[src/rtl/frida_seq_pkg.sv]
// Shared types and constants for the FRIDA conversion sequencer.
package frida_seq_pkg;

  localparam int unsigned NBITS_DEF = 16;
  localparam int unsigned CNTW_DEF  = 8;
  localparam int unsigned NCOMP_W   = 5;
  localparam int unsigned ST_W      = 6;

  localparam int unsigned IDX_IDLE  = 0;
  localparam int unsigned IDX_INIT  = 1;
  localparam int unsigned IDX_SAMP  = 2;
  localparam int unsigned IDX_COMP  = 3;
  localparam int unsigned IDX_LOGIC = 4;
  localparam int unsigned IDX_DONE  = 5;

  typedef enum logic [ST_W-1:0] {
    ST_IDLE  = 6'b000001,
    ST_INIT  = 6'b000010,
    ST_SAMP  = 6'b000100,
    ST_COMP  = 6'b001000,
    ST_LOGIC = 6'b010000,
    ST_DONE  = 6'b100000
  } state_e;

  // Effective compare count: 0 reads as 1, anything above nmax reads as nmax.
  function automatic int unsigned clamp_ncomp(input logic [NCOMP_W-1:0] v,
                                              input int unsigned nmax);
    int unsigned n;
    n = 32'(v);
    if (n == 0) begin
      n = 1;
    end else if (n > nmax) begin
      n = nmax;
    end
    return n;
  endfunction

endpackage

[src/rtl/frida_seq_timer.sv]
// Loadable down-counter; expire is high while the count sits at zero.
module frida_seq_timer
  import frida_seq_pkg::*;
#(
  parameter int unsigned CNTW = CNTW_DEF
) (
  input  logic            clk,
  input  logic            rst_b,
  input  logic            i_load,
  input  logic [CNTW-1:0] i_load_val,
  output logic            o_expire_c
);

  logic [CNTW-1:0] r_cnt;

  always_ff @(posedge clk or negedge rst_b) begin
    if (!rst_b) begin
      r_cnt <= '0;
    end else if (i_load) begin
      r_cnt <= i_load_val;
    end else if (r_cnt != '0) begin
      r_cnt <= r_cnt - CNTW'(1);
    end
  end

  assign o_expire_c = (r_cnt == '0);

endmodule

[src/rtl/frida_seq_ctrl.sv]
// Self-timed conversion sequencer: one-hot phase FSM driving the shared ADC
// phase clocks, plus comparator capture and a valid/ready result register.
module frida_seq_ctrl
  import frida_seq_pkg::*;
#(
  parameter int unsigned NBITS = NBITS_DEF,
  parameter int unsigned CNTW  = CNTW_DEF
) (
  input  logic               clk,
  input  logic               rst_b,
  input  logic               start,
  input  logic               abort,
  input  logic [CNTW-1:0]    cfg_init_len,
  input  logic [CNTW-1:0]    cfg_samp_len,
  input  logic [NCOMP_W-1:0] cfg_ncomp,
  input  logic               cfg_continuous,
  input  logic               comp_in,
  output logic               seq_init,
  output logic               seq_samp,
  output logic               seq_cmp,
  output logic               seq_logic,
  output logic               busy,
  output logic [NBITS-1:0]   res_data,
  output logic               res_valid,
  input  logic               res_ready,
  output logic               overrun
);

  localparam int unsigned BCW = $clog2(NBITS + 1);

  state_e            r_state;
  state_e            w_next;
  logic [CNTW-1:0]   r_samp_len;
  logic [BCW-1:0]    r_ncomp;
  logic              r_cont;
  logic [BCW-1:0]    r_bitcnt;
  logic [NBITS-1:0]  r_shift;
  logic [NBITS-1:0]  r_res_data;
  logic              r_res_valid;
  logic              r_overrun;

  logic              w_expire;
  logic              w_go;
  logic              w_latch;
  logic              w_tmr_load;
  logic [CNTW-1:0]   w_tmr_val;
  logic              w_shift_en;
  logic              w_res_load;
  logic              w_ovr_set;

  frida_seq_timer #(.CNTW(CNTW)) u_timer (
    .clk        (clk),
    .rst_b      (rst_b),
    .i_load     (w_tmr_load),
    .i_load_val (w_tmr_val),
    .o_expire_c (w_expire)
  );

  always_ff @(posedge clk or negedge rst_b) begin
    if (!rst_b) begin
      r_state <= ST_IDLE;
    end else begin
      r_state <= w_next;
    end
  end

  always_comb begin
    w_next = r_state;
    if (abort) begin
      w_next = ST_IDLE;
    end else begin
      case (r_state)
        ST_IDLE:  if (start) w_next = ST_INIT;
        ST_INIT:  if (w_expire) w_next = ST_SAMP;
        ST_SAMP:  if (w_expire) w_next = ST_COMP;
        ST_COMP:  w_next = ST_LOGIC;
        ST_LOGIC: w_next = (r_bitcnt == r_ncomp) ? ST_DONE : ST_COMP;
        ST_DONE:  w_next = r_cont ? ST_INIT : ST_IDLE;
        default:  w_next = ST_IDLE;
      endcase
    end
  end

  // Control strobes; abort suppresses every side effect except the handshake.
  always_comb begin
    w_go       = 1'b0;
    w_latch    = 1'b0;
    w_tmr_load = 1'b0;
    w_tmr_val  = '0;
    w_shift_en = 1'b0;
    w_res_load = 1'b0;
    w_ovr_set  = 1'b0;
    if (!abort) begin
      w_go       = start && (r_state == ST_IDLE);
      w_latch    = w_go || (r_cont && (r_state == ST_DONE));
      w_tmr_load = w_latch || (w_expire && (r_state == ST_INIT));
      w_shift_en = (r_state == ST_COMP);
      w_res_load = (r_state == ST_DONE) && (!r_res_valid || res_ready);
      w_ovr_set  = (r_state == ST_DONE) && r_res_valid && !res_ready;
    end
    if (r_state == ST_INIT) begin
      w_tmr_val = (r_samp_len == '0) ? '0 : r_samp_len - CNTW'(1);
    end else begin
      w_tmr_val = (cfg_init_len == '0) ? '0 : cfg_init_len - CNTW'(1);
    end
  end

  always_ff @(posedge clk or negedge rst_b) begin
    if (!rst_b) begin
      r_samp_len <= '0;
      r_ncomp    <= '0;
      r_cont     <= 1'b0;
    end else if (w_latch) begin
      r_samp_len <= cfg_samp_len;
      r_ncomp    <= BCW'(clamp_ncomp(cfg_ncomp, NBITS));
      r_cont     <= cfg_continuous;
    end
  end

  // Decisions enter at the LSB, so the first one ends up in bit N-1.
  always_ff @(posedge clk or negedge rst_b) begin
    if (!rst_b) begin
      r_bitcnt <= '0;
      r_shift  <= '0;
    end else if (w_latch) begin
      r_bitcnt <= '0;
      r_shift  <= '0;
    end else if (w_shift_en) begin
      r_bitcnt <= r_bitcnt + BCW'(1);
      r_shift  <= {r_shift[NBITS-2:0], comp_in};
    end
  end

  always_ff @(posedge clk or negedge rst_b) begin
    if (!rst_b) begin
      r_res_data  <= '0;
      r_res_valid <= 1'b0;
    end else if (w_res_load) begin
      r_res_data  <= r_shift;
      r_res_valid <= 1'b1;
    end else if (r_res_valid && res_ready) begin
      r_res_valid <= 1'b0;
    end
  end

  always_ff @(posedge clk or negedge rst_b) begin
    if (!rst_b) begin
      r_overrun <= 1'b0;
    end else if (w_go) begin
      r_overrun <= 1'b0;
    end else if (w_ovr_set) begin
      r_overrun <= 1'b1;
    end
  end

  assign seq_init  = r_state[IDX_INIT];
  assign seq_samp  = r_state[IDX_SAMP];
  assign seq_cmp   = r_state[IDX_COMP];
  assign seq_logic = r_state[IDX_LOGIC];
  assign busy      = ~r_state[IDX_IDLE];
  assign res_data  = r_res_data;
  assign res_valid = r_res_valid;
  assign overrun   = r_overrun;

endmodule

[config.mk]
export PLATFORM = asap7
export DESIGN_NAME = frida_seq_ctrl
export DESIGN_NICKNAME = d
export VERILOG_FILES = /design/src/rtl/frida_seq_pkg.sv /design/src/rtl/frida_seq_timer.sv /design/src/rtl/frida_seq_ctrl.sv
export SDC_FILE = /design/constraint.sdc
export NUM_CORES = 1
export LEC_CHECK = 0
export ABC_AREA = 1
export CORE_MARGIN = 1
export CORE_UTILIZATION = 31
export CORNER = BC
export CTS_CLUSTER_DIAMETER = 5
export CTS_CLUSTER_SIZE = 28
export DETAILED_ROUTE_END_ITERATION = 7
export DONT_BUFFER_PORTS = 1
export HOLD_SLACK_MARGIN = 12.0
export SETUP_SLACK_MARGIN = 2.0
export SLEW_MARGIN = 25
export SYNTH_ARGS = -nofsm -noshare
export SYNTH_HDL_FRONTEND = slang
export SYNTH_SLANG_ARGS = --single-unit
[constraint.sdc]
# times in ps, capacitances in fF
create_clock -name clk -period 550 [get_ports clk]
set_input_delay 27.5 -clock clk [delete_from_list [all_inputs] [get_ports clk]]
set_output_delay 27.5 -clock clk [all_outputs]
set_load 1 [all_outputs]
==> results of run 1 <==
[critical path, delay by kind of cell (launching register included)]
family | cells | cell delay [ps]
AOI/OAI and AO/OA | 2 | 59
and+or+nand+nor | 5 | 78
buffers and inverters | 3 | 73
DFF | 1 | 67
[final timing paths]
path                                           endpoint  slack, ps  depth (start not counted)
min in group asynchronous        r_ncomp[1]$_DFFE_PN0P_         14                          4
hold / removal             u_timer.r_cnt[4]$_DFFE_PN0P_         13                          5
hold reg to reg                 r_shift[15]$_DFFE_PN0P_         40                          1
max in group asynchronous       res_data[4]$_DFFE_PN0P_        493                          5
setup / recovery              r_samp_len[1]$_DFFE_PN0P_        247                         10
setup reg to reg              r_samp_len[1]$_DFFE_PN0P_        247                         10
[synthesized netlist by cell type, types with 2 or more instances]
master | instances | area [µm²]
BUFx4f | 2 | 0.233
INVx2 | 3 | 0.175
AOI21x1 | 15 | 1.75
OR4x1 | 3 | 0.306
AO21x1 | 29 | 2.54
AND3x1 | 2 | 0.175
NAND3x1 | 15 | 2.41
NAND2x2 | 7 | 1.02
OAI22x1 | 20 | 2.92
BUFx2 | 5 | 0.365
XOR2x2 | 7 | 1.12
OR2x2 | 4 | 0.350
OAI21x1 | 16 | 1.87
AND4x1 | 4 | 0.408
BUFx12f | 2 | 0.525
NOR2x2 | 3 | 0.437
XNOR2x2 | 11 | 1.76
AND2x2 | 13 | 1.14
OA21x2 | 4 | 0.408
NOR3x1 | 2 | 0.321
INVx1 | 49 | 2.14
OA211x2 | 2 | 0.233
BUFx6f | 3 | 0.437
DFFASRHQNx1 | 67 | 25.4
AOI22x1 | 2 | 0.292
NAND2x1 | 37 | 3.24
NOR2x1 | 48 | 4.20
[cell type report]
| cell class | count | area [µm²] |
|---|---|---|
| tap | 98 | 2.86 |
| tie | 67 | 2.93 |
| clock buffer | 11 | 1.33 |
| timing repair buffer | 71 | 5.83 |
| clock inverter | 5 | 0.408 |
| fill | 858 | 110 |
| multi-input combinational | 247 | 27.3 |
| inverter | 54 | 2.51 |
| sequential | 67 | 25.4 |
[power by group]
| group | total [W] | leakage [nW] | switching (W) | internal (W) |
|---|---|---|---|---|
| logic | 0.000184 | 23.2 | 0.0000897 | 0.0000947 |
| registers | 0.000187 | 7.20 | 0.0000255 | 0.000161 |
| clock network | 0.000135 | 1.36 | 0.0000705 | 0.0000647 |
| total | 0.000506 | 31.7 | 0.000186 | 0.000321 |
[flip-flops by register name (all words and copies together) (netlist names)]
register and cells:
res_valid 1, r_state 6, overrun 1, r_bitcnt 5
r_shift 16, u_timer.r_cnt 8, r_ncomp 5, r_cont 1
r_samp_len 8, res_data 16
[layer usage]
layer | wire length, µm | global-route usage [%] | vias up
M7 | 0 | 0 | -
M5 | 39 | 1.76 | 0
M3 | 475 | 9.73 | 150
M1 | - | - | 1432
M6 | 0 | 0 | 0
M4 | 69 | 1.68 | 39
M2 | 418 | 12.7 | 2049
[stage by stage]
| stage | hold slack [ps] | power (W) | area [µm²] |
|---|---|---|---|
| floorplan | 1.71 | 0.000341 | 59.8 |
| global placement | 15.1 | 0.000349 | 61.0 |
| detailed placement | 16.3 | 0.000350 | 61.2 |
| CTS | 12.0 | 0.000508 | 67.7 |
| global route | 12.6 | 0.000525 | 68.6 |
| finish | 12.9 | 0.000506 | 68.6 |
[kinds of logic (layout without fill, tap and decap cells)]
logic type / after synthesis / in the layout / synth area share [%]
compound gates: 89 / 89 / 17.9
flops: 67 / 67 / 44.6
other cells: 1 / 67 / 0.0769
buf+inv: 67 / 141 / 7.30
simple gates: 140 / 140 / 25.0
xor+xnor: 18 / 18 / 5.07
==> impl_metrics.csv, run 1 <==
group,metric,value,unit
critical_path,worstPathCellList,"NAND2x2 -> NOR2x2 -> NAND2x2 -> NOR2x2 -> AOI21x1 -> BUFx12 -> INVx3 -> NOR2x1 -> AO21x1 -> BUFx2",
drt,drc,0,
logic_synthesis,synth_flop_cell,"DFFASRHQNx1",
critical_path,cp-startpoint,"r_state[2]$_DFFE_PN0P_",
power,ir_drop,1.95,mV
power,p_per_area,7390,nW/µm²
floorplan,die_h,15.5,µm
final_layout,fin_cells,620,
floorplan,rows,49,
drt,drtAntennaViolNets,0,
placement,dpl.cell_count,534,
final_layout,drive_above_1_share,27.8,%
timing,fin_worst_skew,3.31,ps
floorplan,start_util,31.9,%
outcome,status,"complete, no violations",
min_path,hold_path.class,"input port to register",
floorplan,coreArea,179,µm²
timing,slew_violations,0,
drt,drt-total-wl,1000,µm
final_layout,layout.cells.most_common_list,"BUFx2 (68), DFFASRHQNx1 (67), TIEHIx1 (67)",
clocking,clock_latency,46,ps
final_layout,area_delta_synth_final,20.5,%
final_layout,nets,545,
floorplan,dieArea,242,µm²
logic_synthesis,synth_area,56.9,µm²
logic_synthesis,syn_inst,382,
clocking,cts.sinks,67,
critical_path,crit_path_end_kind,"register",
logic_synthesis,syn_avg_cell_area,0.149,µm²
power,leakagePower,31.7,nW
clocking,post_cts_resized,0,
placement,gp_congestion,0.572,
placement,dp_hpwl,740,µm
critical_path,path_max_fanout,19,
grt,grt_pass1_wl,1680,µm
logic_synthesis,synth_warnings,1,
drt,via_count,3670,
final_layout,diodes,0,
min_path,hold_start,"cfg_init_len[4]",
clocking,cts-root-buf,"BUFx4",
drt,drt_iter0_markers,73,
clocking,post-cts-setup-buffer-count,0,
clocking,cts_max_path_buffers,2,
timing,fin_setup_tns,0,ps
critical_path,start_kind,"register",
clocking,cts_buffers,9,
critical_path,required,583,ps
critical_path,path_class,"register to register",
timing,worst_slew_margin_rel,32.7,%
logic_synthesis,ys_types,34,
grt,grtUsageTotal,5.26,%
drt,drt_first_pass_iters,3,
drt,vias_per_cell,5.92,
clocking,ctsHoldBuffers,65,
critical_path,timing.rr.start,"r_state[2]$_DFFE_PN0P_",
timing,setup_viol,0,
timing,rsz0062_at_grt,"false",
timing,fmax,3300,MHz
clocking,clk_transition_reported_paths,18,ps
logic_synthesis,synth-async-reset-ratio,100,%
final_layout,final_common_cell,"BUFx2",
drt,wire_per_inst,1.62,µm
timing,worstMarginPinSlew,215,ps
placement,portBuffers,0,
logic_synthesis,seq_area_frac_synth,44.6,%
logic_synthesis,synth.ff_latch_count,67,
placement,post-place-ws,252,ps
clocking,tritoncts,"done",
critical_path,critPathMaxStageDelay,67,ps
floorplan,fp.dieW,15.5,µm
timing,setup_slack,247,ps
grt,grt_pass1_vias,3426,
clocking,cts_max_level,3,
timing,fin_crit,303,ps
critical_path,crit_arrival,337,ps
critical_path,slowest_stage,"DFFASRHQNx1",
floorplan,ios,51,
final_layout,postLayoutCoreUtil,38.4,%
grt,grt-ovfl-total,0,
timing,final_hold_viol_count,0,
timing,min_period_over_period,55.2,%
grt,grt_max_degree,68,
run,maxCapViolCount,0,
Power figures use the tool's default switching activity.
==> run 2, diff against run 1 <==
==> constraint.sdc (replaced) <==
# times in ps, capacitances in fF
create_clock -name clk -period 254 [get_ports clk]
set_input_delay 12.7 -clock clk [delete_from_list [all_inputs] [get_ports clk]]
set_output_delay 12.7 -clock clk [all_outputs]
set_load 1 [all_outputs]
==> impl_metrics.csv, run 2 (same netlist as run 1, synthesis figures left out) <==
group,metric,value,unit
outcome,status,"complete, no violations",
critical_path,reg2reg_to,"u_timer.r_cnt[5]$_DFFE_PN0P_",
clocking,cts_max_path_buffers,2,
power,leakagePower,36.0,nW
final_layout,multi_input_area,27.3,µm²
clocking,cts_buffers,9,
critical_path,cp-startpoint,"r_state[1]$_DFFE_PN0P_",
timing,setup_slack,9.84,ps
power,p_per_area,14800,nW/µm²
placement,dp_hpwl,751,µm
floorplan,rows,49,
drt,drt_iter0_markers,66,
final_layout,seq_area,25.4,µm²
min_path,hold_path.class,"input port to register",
placement,portBuffers,0,
drt,vias_per_cell,5.74,
final_layout,fin_cells,686,
clocking,clk_transition_reported_paths,16,ps
drt,drt_first_pass_iters,4,
critical_path,crit_arrival,276,ps
final_layout,area_delta_synth_final,28.9,%
timing,fmax,4100,MHz
timing,rsz0062_at_grt,"false",
critical_path,path_max_fanout,6,
grt,grt_pass1_vias,3819,
placement,post-place-ws,17.6,ps
clocking,clock_latency,47,ps
drt,drt-total-wl,1060,µm
critical_path,r2r_cells,11,
critical_path,timing.rr.start,"r_state[1]$_DFFE_PN0P_",
critical_path,required,286,ps
timing,worstMarginPinSlew,77.5,ps
timing,setup_viol,0,
clocking,cts.sinks,67,
timing,slew_violations,0,
clocking,cts_max_level,3,
final_layout,nets,612,
floorplan,die_h,15.5,µm
placement,gp_congestion,0.564,
timing,min_period_over_period,96.1,%
placement,dpl.cell_count,546,
timing,worst_slew_margin_rel,75.8,%
drt,drc,0,
final_layout,diodes,0,
clocking,cts-root-buf,"BUFx4",
clocking,tritoncts,"done",
floorplan,start_util,31.9,%
final_layout,drive_above_1_share,35.9,%
timing,final_hold_viol_count,0,
grt,grt_pass1_wl,1770,µm
final_layout,layout.cells.most_common_list,"BUFx2 (116), DFFASRHQNx1 (67), TIEHIx1 (67)",
floorplan,coreArea,179,µm²
grt,grt-ovfl-total,0,
critical_path,crit_path_end_kind,"register",
timing,fin_crit,244,ps
floorplan,ios,51,
critical_path,path_class,"register to register",
floorplan,fp.dieW,15.5,µm
timing,fin_worst_skew,3.21,ps
drt,drtAntennaViolNets,0,
final_layout,final_common_cell,"BUFx2",
run,maxCapViolCount,0,
critical_path,cp-endpoint,"u_timer.r_cnt[5]$_DFFE_PN0P_",
drt,via_count,3936,
power,ir_drop,3.91,mV
final_layout,fill_cells,890,
critical_path,reg2reg_setup_slack,10,ps
floorplan,dieArea,242,µm²
grt,grt_max_degree,68,
timing,fin_setup_tns,0,ps
critical_path,start_kind,"register",
drt,wire_per_inst,1.55,µm
grt,grtUsageTotal,5.55,%
==> run 2: layout make-up <==
class	instances	area share, %
Clock buffer	9	1.25
Clock inverter	6	0.696
Inverter	54	3.42
Multi-Input combinational cell	247	37.2
Sequential cell	67	34.6
Tap cell	98	3.90
Tie cell	67	4.00
Timing Repair Buffer	138	14.9
==> run 2: per-layer routing <==
metal	GRT usage, %	vias to the layer above	share of wire, %	wire [µm]
M1	-	1565	-	-
M2	12.5	2165	39	419
M3	10.9	163	49	523
M4	1.39	43	6.7	71
M5	2.44	0	4.6	49
M6	0	0	0	0
M7	0	-	0	0
==> run 2: how the worst min path moves through the flow <==
stage	startpoint	endpoint	slack, ps	cells after the start
floorplan	rst_b	r_state[0]$_DFFE_PN1P_	-13	0
global placement	rst_b	r_samp_len[0]$_DFFE_PN0P_	0.8	0
detailed placement	rst_b	r_samp_len[2]$_DFFE_PN0P_	-2	0
CTS	cfg_init_len[1]	u_timer.r_cnt[1]$_DFFE_PN0P_	13	6
global route	cfg_samp_len[4]	r_samp_len[4]$_DFFE_PN0P_	13	5
finish	cfg_init_len[1]	u_timer.r_cnt[1]$_DFFE_PN0P_	15	6
==> run 2: timing repair <==
item                                    CTS  global route
gates resized for setup                   0             0
endpoints found under the setup margin    0             5
setup buffers                             0             7
hold buffers                            111             5
endpoints found under the hold margin   121            23
==> run 2: metrics by stage <==
stage | utilization (%) | hold WS, ps | total power [W] | cell area [µm²]
final | 41.1 | 14.6 | 0.00108 | 73.3
after global routing | 41.1 | 12.8 | 0.00112 | 73.3
after CTS | 40.2 | 12.5 | 0.00108 | 71.7
after detailed placement | 34.8 | -1.64 | 0.000763 | 62.2
after global placement | 34.8 | 0.805 | 0.000761 | 62.2
after floorplan | - | -13.1 | 0.000738 | 59.8
==> run 2: power by group <==
group / switching, W / internal (W)
Sequential: 0.0000512 / 0.000349
Clock: 0.000154 / 0.0000991
Combinational: 0.000206 / 0.000223
==> run 2: critical path, stage by stage, from the launching register on <==
cell	delay, ps
DFFASRHQNx1	64
BUFx3	23
INVx1	12
NAND3x1	13
NOR2x1	19
AOI21x1	32
OAI21x1	13
BUFx2	16
NAND2x1	7
BUFx2	14
NAND2x1	7
AOI21x1	9
==> run 3, diff against run 2 <==
--- a/config.mk
+++ b/config.mk
@@ -7,13 +7,14 @@
 export LEC_CHECK = 0
 export ABC_AREA = 1
 export CORE_MARGIN = 1
-export CORE_UTILIZATION = 31
+export CORE_UTILIZATION = 50
 export CORNER = BC
 export CTS_CLUSTER_DIAMETER = 5
 export CTS_CLUSTER_SIZE = 28
 export DETAILED_ROUTE_END_ITERATION = 7
 export DONT_BUFFER_PORTS = 1
 export HOLD_SLACK_MARGIN = 12.0
+export PLACE_DENSITY = 0.7
 export SETUP_SLACK_MARGIN = 2.0
 export SLEW_MARGIN = 25
 export SYNTH_ARGS = -nofsm -noshare
==> impl_metrics.csv, run 3 (same netlist as run 1, synthesis figures left out) <==
group,metric,value,unit
grt,grt_max_degree,68,
clocking,cts-root-buf,"BUFx4",
critical_path,required,287,ps
drt,drt-total-wl,1000,µm
clocking,clock_latency,46,ps
floorplan,rows,39,
power,ir_drop,7.12,mV
clocking,post_cts_resized,0,
drt,drt_first_pass_iters,4,
critical_path,crit_path_end_kind,"register",
critical_path,r2r_cells,11,
critical_path,path_class,"register to register",
min_path,min_delay_path_depth,5,
grt,grt_pass1_wl,1700,µm
clocking,clk_transition_reported_paths,17,ps
floorplan,ios,51,
timing,fin_crit,243,ps
drt,wl_m2,385,µm
drt,via_count,3986,
drt,wire_per_inst,1.53,µm
timing,fin_setup_tns,0,ps
placement,dp_hpwl,697,µm
timing,final_hold_viol_count,0,
floorplan,dieArea,160,µm²
timing,rsz0062_at_grt,"false",
timing,fin_worst_skew,2.63,ps
drt,drc,0,
grt,grt_pass1_vias,3828,
clocking,cts.sinks,67,
floorplan,coreArea,112,µm²
floorplan,start_util,50.8,%
clocking,tritoncts,"done",
power,leakagePower,35.3,nW
floorplan,fp.dieW,12.7,µm
clocking,cts_max_level,3,
final_layout,fill_cells,550,
final_layout,fin_area,72.3,µm²
outcome,status,"complete, no violations",
final_layout,multi_input_area,27.3,µm²
clocking,cts_max_path_buffers,2,
critical_path,critPathMaxStageDelay,65,ps
drt,drt_iter0_markers,90,
timing,worstMarginPinSlew,56.9,ps
timing,fmax,4110,MHz
final_layout,final_common_cell,"BUFx2",
timing,setup_viol,0,
critical_path,worstPathCellList,"BUFx3 -> INVx1 -> NAND3x1 -> NOR2x1 -> AOI21x1 -> OAI21x1 -> BUFx2 -> NAND2x1 -> BUFx2 -> NAND2x1 -> AOI21x1",
placement,portBuffers,0,
critical_path,crit_arrival,276,ps
final_layout,drive_above_1_share,34.9,%
critical_path,path_max_fanout,6,
final_layout,seq_area,25.4,µm²
min_path,hold_path.class,"input port to register",
run,maxCapViolCount,0,
timing,min_period_over_period,95.8,%
drt,drtAntennaViolNets,0,
timing,worst_slew_margin_rel,82.2,%
clocking,cts_buffers,9,
critical_path,slowest_stage,"DFFASRHQNx1",
drt,wl_m3,494,µm
grt,grt-ovfl-total,0,
final_layout,nets,602,
final_layout,diodes,0,
placement,gp_congestion,0.530,
final_layout,layout.cells.most_common_list,"BUFx2 (112), DFFASRHQNx1 (67), TIEHIx1 (67)",
floorplan,die_h,12.7,µm
placement,dpl_cell_area,61.4,µm²
drt,vias_per_cell,6.07,
power,p_per_area,15200,nW/µm²
final_layout,area_delta_synth_final,27.1,%
critical_path,start_kind,"register",
grt,grtUsageTotal,7.95,%
timing,slew_violations,0,
drt,m4_length,85,µm
## run 3: per-stage QoR
step | setup slack, ps | power (W) | hold slack [ps] | cells | utilization (%)
after detailed placement | 0.807 | 0.000761 | -3.40 | 524 | 54.8
after floorplan | 32.4 | 0.000738 | -13.1 | 448 | -
after global routing | 2.18 | 0.00114 | 12.9 | 657 | 64.5
after global placement | 6.97 | 0.000758 | -2.80 | 524 | 54.8
after CTS | 7.80 | 0.00109 | 12.0 | 646 | 63.3
final | 10.6 | 0.00110 | 13.6 | 657 | 64.5
## run 3: layer usage
metal | track usage [%] | vias up | part of all wire, %
M3 | 15.8 | 193 | 49
M4 | 2.99 | 41 | 8.5
M1 | - | 1546 | -
M2 | 17.7 | 2206 | 38
M7 | 0 | - | 0
M5 | 2.64 | 0 | 3.9
M6 | 0 | 0 | 0
## run 3: cell type report
cell class              count  share of cell area (%)
clock inverters             5                   0.605
repair buffers            128                    14.1
flip-flops and latches     67                    35.1
inverters                  54                    3.47
clock buffers              11                    1.69
tie cells                  67                    4.05
multi-input cells         247                    37.8
well taps                  78                    3.15
## run 3: power by group
part / internal [W] / switching [W] / total [W] / leakage, nW
sequential: 0.000349 / 0.0000508 / 0.000400 / 7.20
clock: 0.000129 / 0.000153 / 0.000282 / 1.28
combinational: 0.000215 / 0.000204 / 0.000419 / 26.8
total: 0.000693 / 0.000408 / 0.00110 / 35.3
## run 3: worst max-delay path: cells and delay by family, from the launching register on
family                 cells  cell delay, ps
buffers and inverters      4              66
DFF                        1              65
and+or+nand+nor            4              43
AOI/OAI and AO/OA          3              54
## run 3: final timing paths
path	start	slack (ps)	endpoint
max in group asynchronous	rst_b	163	r_samp_len[1]$_DFFE_PN0P_
worst max register to register	r_state[1]$_DFFE_PN0P_	11	u_timer.r_cnt[5]$_DFFE_PN0P_
worst min register to register	r_shift[15]$_DFFE_PN0P_	40	r_shift[15]$_DFFE_PN0P_
worst max-delay path	r_state[1]$_DFFE_PN0P_	11	u_timer.r_cnt[5]$_DFFE_PN0P_
worst min-delay path	cfg_samp_len[2]	14	r_samp_len[2]$_DFFE_PN0P_
min in group asynchronous	rst_b	20	res_data[12]$_DFFE_PN0P_
## run 3: repair_timing
item | in CTS | in global routing
setup buffers | 2 | 2
pin swaps | 1 | 1
hold endpoints to repair | 117 | 39
hold buffers | 104 | 7
endpoints found under the setup margin | 1 | 9
